`src/rtl/bfly_fft_sched.sv`:
```
// bfly_fft_sched: address/strobe sequencer for an in-place radix-2 DIF FFT.
// One operand pair per ce cycle; write-back addresses trail reads by PIPE.
module bfly_fft_sched #(
   parameter int LOG2N  = 3,
   parameter int RD_LAT = 1,
   parameter int BF_LAT = 1
) (
   input  logic             clk,
   input  logic             rst,
   input  logic             ce,
   input  logic             start,
   output logic             busy,
   output logic             done,
   output logic [3:0]       stage,
   output logic             rd_en,
   output logic [LOG2N-1:0] rd_addr_a,
   output logic [LOG2N-1:0] rd_addr_b,
   output logic [LOG2N-2:0] tw_addr,
   output logic             bfly_ce,
   output logic             wr_en,
   output logic [LOG2N-1:0] wr_addr_a,
   output logic [LOG2N-1:0] wr_addr_b
);

   localparam int PIPE = RD_LAT + BF_LAT;
   localparam int JW   = LOG2N - 1;
   localparam logic [JW-1:0]    JLAST = '1;
   localparam logic [LOG2N-1:0] ONE   = LOG2N'(1);

   typedef enum logic [1:0] {IDLE, RUN, DRAIN, DONE} state_t;

   state_t           st;
   logic [JW-1:0]    j;
   logic [JW-1:0]    nj;
   logic [3:0]       ns;
   logic [3:0]       sh;
   logic [2:0]       dcnt;
   logic [LOG2N-1:0] jx;
   logic [LOG2N-1:0] span;
   logic [LOG2N-1:0] lo;
   logic [LOG2N-1:0] na;
   logic [LOG2N-1:0] nb;
   logic [JW-1:0]    kk;
   logic [JW-1:0]    ntw;

   logic [PIPE-1:0]  vq;
   logic [LOG2N-1:0] aq [PIPE];
   logic [LOG2N-1:0] bq [PIPE];

   // next pair index and its addresses: a is j with a 0 inserted at the span bit
   always_comb begin
      nj = j;
      ns = stage;
      unique case (st)
         IDLE:    begin nj = '0; ns = '0; end
         RUN:     nj = j + JW'(1);
         DRAIN:   begin nj = '0; ns = stage + 4'd1; end
         default: ;
      endcase
      sh   = 4'(JW) - ns;
      span = ONE << sh;
      lo   = span - ONE;
      jx   = {1'b0, nj};
      na   = ((jx & ~lo) << 1) | (jx & lo);
      nb   = na | span;
      kk   = nj & lo[JW-1:0];
      ntw  = kk << ns;
   end

   // control FSM with registered read-side outputs
   always_ff @(posedge clk or posedge rst) begin
      if (rst) begin
         st        <= IDLE;
         busy      <= 1'b0;
         done      <= 1'b0;
         rd_en     <= 1'b0;
         stage     <= '0;
         j         <= '0;
         dcnt      <= '0;
         rd_addr_a <= '0;
         rd_addr_b <= '0;
         tw_addr   <= '0;
      end else if (ce) begin
         done <= 1'b0;
         unique case (st)
            IDLE: begin
               if (start) begin
                  st        <= RUN;
                  busy      <= 1'b1;
                  rd_en     <= 1'b1;
                  j         <= nj;
                  stage     <= ns;
                  rd_addr_a <= na;
                  rd_addr_b <= nb;
                  tw_addr   <= ntw;
               end
            end
            RUN: begin
               if (j == JLAST) begin
                  st    <= DRAIN;
                  rd_en <= 1'b0;
                  dcnt  <= '0;
               end else begin
                  j         <= nj;
                  rd_addr_a <= na;
                  rd_addr_b <= nb;
                  tw_addr   <= ntw;
               end
            end
            DRAIN: begin
               if (dcnt == 3'(PIPE - 1)) begin
                  if (stage == 4'(LOG2N - 1)) begin
                     st   <= DONE;
                     busy <= 1'b0;
                     done <= 1'b1;
                  end else begin
                     st        <= RUN;
                     rd_en     <= 1'b1;
                     j         <= nj;
                     stage     <= ns;
                     rd_addr_a <= na;
                     rd_addr_b <= nb;
                     tw_addr   <= ntw;
                  end
               end else begin
                  dcnt <= dcnt + 3'd1;
               end
            end
            DONE: st <= IDLE;
         endcase
      end
   end

   // strobe/address delay line, advances only on ce cycles
   always_ff @(posedge clk or posedge rst) begin
      if (rst) begin
         vq <= '0;
         for (int i = 0; i < PIPE; i++) begin
            aq[i] <= '0;
            bq[i] <= '0;
         end
      end else if (ce) begin
         vq[0] <= rd_en;
         aq[0] <= rd_addr_a;
         bq[0] <= rd_addr_b;
         for (int i = 1; i < PIPE; i++) begin
            vq[i] <= vq[i-1];
            aq[i] <= aq[i-1];
            bq[i] <= bq[i-1];
         end
      end
   end

   assign wr_en     = vq[PIPE-1] & ce;
   assign wr_addr_a = aq[PIPE-1];
   assign wr_addr_b = bq[PIPE-1];

   if (RD_LAT == 0) begin : g_bce0
      assign bfly_ce = rd_en & ce;
   end else begin : g_bcen
      assign bfly_ce = vq[RD_LAT-1] & ce;
   end

endmodule

```
`config.mk`:
```
export PLATFORM = asap7
export DESIGN_NAME = bfly_fft_sched
export DESIGN_NICKNAME = d
export VERILOG_FILES = /design/src/rtl/bfly_fft_sched.sv
export SDC_FILE = /design/constraint.sdc
export NUM_CORES = 1
export LEC_CHECK = 0
export ABC_CLOCK_PERIOD_IN_PS = 524
export BUFFER_PORTS_ARGS = -buffer_cell BUFx4_ASAP7_75t_R
export CAP_MARGIN = 10
export CORE_UTILIZATION = 45
export CORNER = TC
export DETAILED_ROUTE_END_ITERATION = 12
export PLACE_DENSITY_LB_ADDON = 0.05
export SLEW_MARGIN = 20
export SYNTH_ARGS = -nofsm -noshare
export SYNTH_HDL_FRONTEND = slang
export SYNTH_SLANG_ARGS = --single-unit
export TNS_END_PERCENT = 1
```
`constraint.sdc`:
```
# times in ps, capacitances in fF
create_clock -name clk -period 524 [get_ports clk]
set_input_delay 104.8 -clock clk [delete_from_list [all_inputs] [get_ports clk]]
set_output_delay 104.8 -clock clk [all_outputs]
set_load 3 [all_outputs]
```
After elaboration in Yosys (flattened, before gate mapping). Index checks and enable logic that the tools add are counted.

Add/subtract/negate cells: 5. Multiply operators: 0. Div/mod/pow operators: 0. Magnitude comparators: 0. Equal/unequal tests: 13. Shift-type cells: 2. Mux-type cells: 45. Bitwise gates (word level): 8. Reductions and logical operators: 11.

Operators with widths (number): $mux 3 (10); $mux 2 (12); $pmux 3 s3 (2); $pmux 4 s2 (2); $ne 2x2->1 const B (7); $mux 4 (3); $pmux 2 s3 (2); $reduce_and 6->1 (2); $reduce_and 5->1 (2); $mux 1 (9); $pmux 2 s4 (1); $reduce_and 4->1 (2); $eq 2x2->1 const B (3); $or 3x3->3 (2); $pmux 3 s2 (1); $add 4x1->4 const B (1); $and 2x2->2 (2); $eq 4x2->1 const B (1); $pmux 2 s2 (1); $reduce_bool 2->1 (2); $shl 1x4->3 const A (1); $shl 2x4->2 (1); $sub 2x4->4 const A (1); $add 3x1->3 const B (1); other kinds (12) (13).

Bits in registers: 36. Bits in latches: 0. RAM bits: 0. ROM bits: 0. Bits of input ports: 4. Word-level logic and storage cells: 99. Memories: 0.

Depth between registers and ports, before layout.
Word-level depth: 12. Depth in mapped cells: 7. Gate-level depth less buffers: 5.

Worst setup path after synthesis. OpenSTA, ideal clock, no wires.

Path kind: input port to output port. Start: input port ce. End: output port bfly_ce. Arrival time: 231.6 ps. Required time: 419.2 ps. Slack: 187.6 ps. Stages on the path: 4. Cell sequence: BUFx2 BUFx2 BUFx2 AND2x2.

Cells in the longest elaborated chain, start to end: 1.

Ends and longest elaborated chain: start, declared (RTL line 10) `input logic ce,`; $and 1x1->1 (RTL line 161) `assign bfly_ce = vq[RD_LAT-1] & ce;`; end, declared (RTL line 19) `output logic bfly_ce,`.

No other way between the ends.

Worst setup path in the final report.
Start: register st[1]. End: register rd_addr_b[2].

Cells in the longest elaborated chain, start to end: 12. Elaborated cells on any way between the ends: 25. Those cells by class: add/sub: 2; eq/ne: 6; shift: 1; mux: 7; bitwise: 5; reduce/logical: 4.

Ends and longest elaborated chain: start, declared (RTL line 32) `state_t st;`; start signal, assigned (RTL line 73) `st <= IDLE;`; start signal, assigned (RTL line 88) `st <= RUN;`; start signal, assigned (RTL line 100) `st <= DRAIN;`; $eq 2x2->1 or $logic_not 2->1 (tied branches) (RTL line 54, 85); $pmux 4 s2 (RTL line 54) `unique case (st)`; $sub 2x4->4 (RTL line 60) `sh = 4'(JW) - ns;`; $shl 1x4->3 (RTL line 61) `span = ONE << sh;`; $sub 3x1->3 (RTL line 62) `lo = span - ONE;`; $not 2->2 (RTL line 64) `na = ((jx & ~lo) << 1) | (jx & lo);`; $and 2x2->2 (RTL line 64); $or 3x3->3 (RTL line 64); $or 3x3->3 (RTL line 65) `nb = na | span;`; $mux 3 (RTL line 112) `if (stage == 4'(LOG2N - 1)) begin`; $mux 3 (RTL line 111) `if (dcnt == 3'(PIPE - 1)) begin`; $pmux 3 s3 (RTL line 85) `unique case (st)`; end signal, assigned (RTL line 94) `rd_addr_b <= nb;`; end signal, assigned (RTL line 106) `rd_addr_b <= nb;`; end signal, assigned (RTL line 122) `rd_addr_b <= nb;`; end, declared (RTL line 17) `output logic [LOG2N-1:0] rd_addr_b,`.

Several ways; a longest one is shown, not always the timed one. The select of a mux whose other input is x is not followed. A chain may end at the register's enable or synchronous reset.

==> flow_summary.ini <==
[run_status]
status = completed

[sta]
layout_min_cycle_time_ps = 370
max_freq_mhz = 2700
maxSlewViolCount = 0
final.setup.tns_ps = 0
setup_violations = 0
min_period_over_period_pct = 70.6
rsz0062_at_grt = no
relSlewSlack_pct = 61.3
worst_slew_pin_slew_ps = 124
final_hold_viol_count = 0
fin_hold_ws_ps = 56.4
clock_skew_ps = 4.46

[run]
maxCapViolCount = 0

[logic_synthesis]
ys_seq_area_share_pct = 44.9
ys_warn_count = 1
synth_top_cells_by_count = 36 x DFFASRHQNx1, 31 x NAND2x1, 30 x INVx1
yosysUniqueCellTypes = 33
yosysTopAreaCell = DFFASRHQNx1
synth_top_area_share_pct = 44.9
syn_inst = 223
synthFlopType = DFFASRHQNx1
synth_most_common_cell = DFFASRHQNx1
async_reset_ff_share_pct = 100
netlist_area_um2 = 30.4
synth_area_per_cell_um2 = 0.136
synth_seq_cells = 36
synth_area_leaders = DFFASRHQNx1 45%, NAND2x1 8.9%, OA21x2 8.7%

[worst_setup_path]
cp.required_ps = 559
critPathKind = reg2reg
r2r-start = st[1]$_DFFE_PP0P_
r2r_cells = 5
regToRegSetupSlack_ps = 154
cp_slowest_cell = DFFASRHQNx1
crit_chain = INVx1, AND5x1, AO211x2, OR2x2, OA21x2
rr_endpoint = rd_addr_b[2]$_DFFE_PP0P_
cp-start-kind = flip-flop
endpoint_kind = flip-flop
path_delay_family = flip-flops
critical_path.max_stage_delay_ps = 107
crit_path_max_fanout = 20
cp_num_buf_inv = 1
arrival_ps = 405

[global_routing]
grt_pass1_wl_um = 853
grt_use_total_pct = 6.52
overflow = 0
grt_max_degree = 37
grt_pass1_vias = 1803

[power_and_ir_drop]
ir_drop_mv = 1.90
p_leak_nw = 23.8
power_density_nw_per_um2 = 11700

[finish]
final_area_um2 = 35.3
nNetsFinal = 277
layout-drive-gt1-share_pct = 28.9
area_growth_pct = 16.3
multiInputGateArea_um2 = 13.4
post-route-util_pct = 53.5
seq_area_um2 = 13.6
diodes = 0
final_cells = 333
fill_cells = 395

[clock_tree]
cts_sinks = 36
cts_setup_buffers = 0
cts_buffers = 5
post_cts_resized = 0
clock-root-buffer = BUFx2
ctsHoldBuffers = 0
htreeDepth = 2
max-clock-path-buffers = 2
cts_tree = done
clock_latency_ps = 52
clk_pin_slew_ps = 32

[place]
placed_area_um2 = 34.7
gp_congestion = 0.530
dp_cells = 326
dp_hpwl_um = 384
port_buffers = 26

[drt]
via_count = 2001
wl_per_cell_um = 1.56
drc = 0
via_per_inst = 6.01
drt_iter0_markers = 53
routed_wl_um = 519
drt_first_pass_iters = 3
ant_nets = 0

[hold_path]
worstHoldStart = rd_addr_a[0]$_DFFE_PP0P_
hp-class = reg2reg
worst_hold_path.endpoint = rd_addr_a[0]$_DFFE_PP0P_
whs_path_depth = 1

[floorplanning]
core_um2 = 66.0
die-area_um2 = 104
io-pin-count = 27
die_w_um = 10.2
num_rows = 30
die_h_um = 10.2
start_util_pct = 46.0
## layer usage
metal,vias to the layer above,track usage [%],share of wire [%],routed length (µm)
M4,19,2.32,7.5,39
M1,789,-,-,-
M3,89,13.0,50,262
M6,0,0,0,0
M5,0,2.09,2.7,14
M2,1104,14.5,39,203
M7,-,0,0,0
## area by class of cell
class	count	share of cell area, %
sequential	36	38.6
tie	36	4.46
tap	60	4.95
timing repair buffer	27	7.76
clock buffer	7	1.82
multi-input combinational	135	38.1
inverter	32	4.29
## report_power, final
part / internal (mW) / total [mW] / switching, mW
Sequential: 0.122 / 0.161 / 0.0388
Combinational: 0.105 / 0.208 / 0.102
Clock: 0.0196 / 0.0452 / 0.0256
## stage by stage
stage | setup WS [ps] | total power [mW]
CTS | 155 | 0.417
global placement | 154 | 0.372
detailed placement | 149 | 0.373
finish | 154 | 0.414
floorplan | 188 | 0.339
global route | 142 | 0.431
## flip-flops by register name, summed over array words and instances (netlist names)
name,cells
done,1
rd_addr_a,3
wr_addr_b,3
rd_addr_b,3
tw_addr,2
busy,1
wr_addr_a,3
st,2
rd_en,1
j,2
stage,4
aq,3
dcnt,3
bq,3
vq,2
## how the worst max path moves through the flow
| stage | slack, ps | cells past startpoint | start | end |
|---|---|---|---|---|
| CTS | 155 | 5 | st[1]$_DFFE_PP0P_ | rd_addr_b[2]$_DFFE_PP0P_ |
| floorplan | 188 | 4 | ce | bfly_ce |
| detailed placement | 149 | 6 | ce | rd_addr_b[2]$_DFFE_PP0P_ |
| global placement | 154 | 6 | ce | rd_addr_b[2]$_DFFE_PP0P_ |
| global route | 142 | 5 | st[1]$_DFFE_PP0P_ | rd_addr_b[2]$_DFFE_PP0P_ |
| finish | 154 | 5 | st[1]$_DFFE_PP0P_ | rd_addr_b[2]$_DFFE_PP0P_ |
## cells by family after synthesis
kind of cell / synth area share, %
other: 0.144
AO/OA/AOI/OAI: 21.2
buffers and inverters: 10.7
flip-flops: 44.9
XOR/XNOR: 1.06
AND/OR/NAND/NOR: 22.0
## worst register-to-register path, delay by kind of cell, from the launching register on
family	cells	stage delay [ps]
AO/OA/AOI/OAI	2	84
flip-flops	1	107
AND/OR/NAND/NOR	2	97
buffers and inverters	1	66
## cells in the final DEF (no fill, tap or decap), types with 3 or more instances in the layout
cell         instances
AND2x2               8
AND3x1               8
AND4x1               6
AO21x1              14
AOI21x1              7
BUFx2                6
BUFx4               26
DFFASRHQNx1         36
INVx1               30
NAND2x1             31
NOR2x1               5
OA211x2              3
OA21x2              26
OAI21x1              4
OR3x1                7
TIEHIx1             36
(Power assumes the default switching activity.)
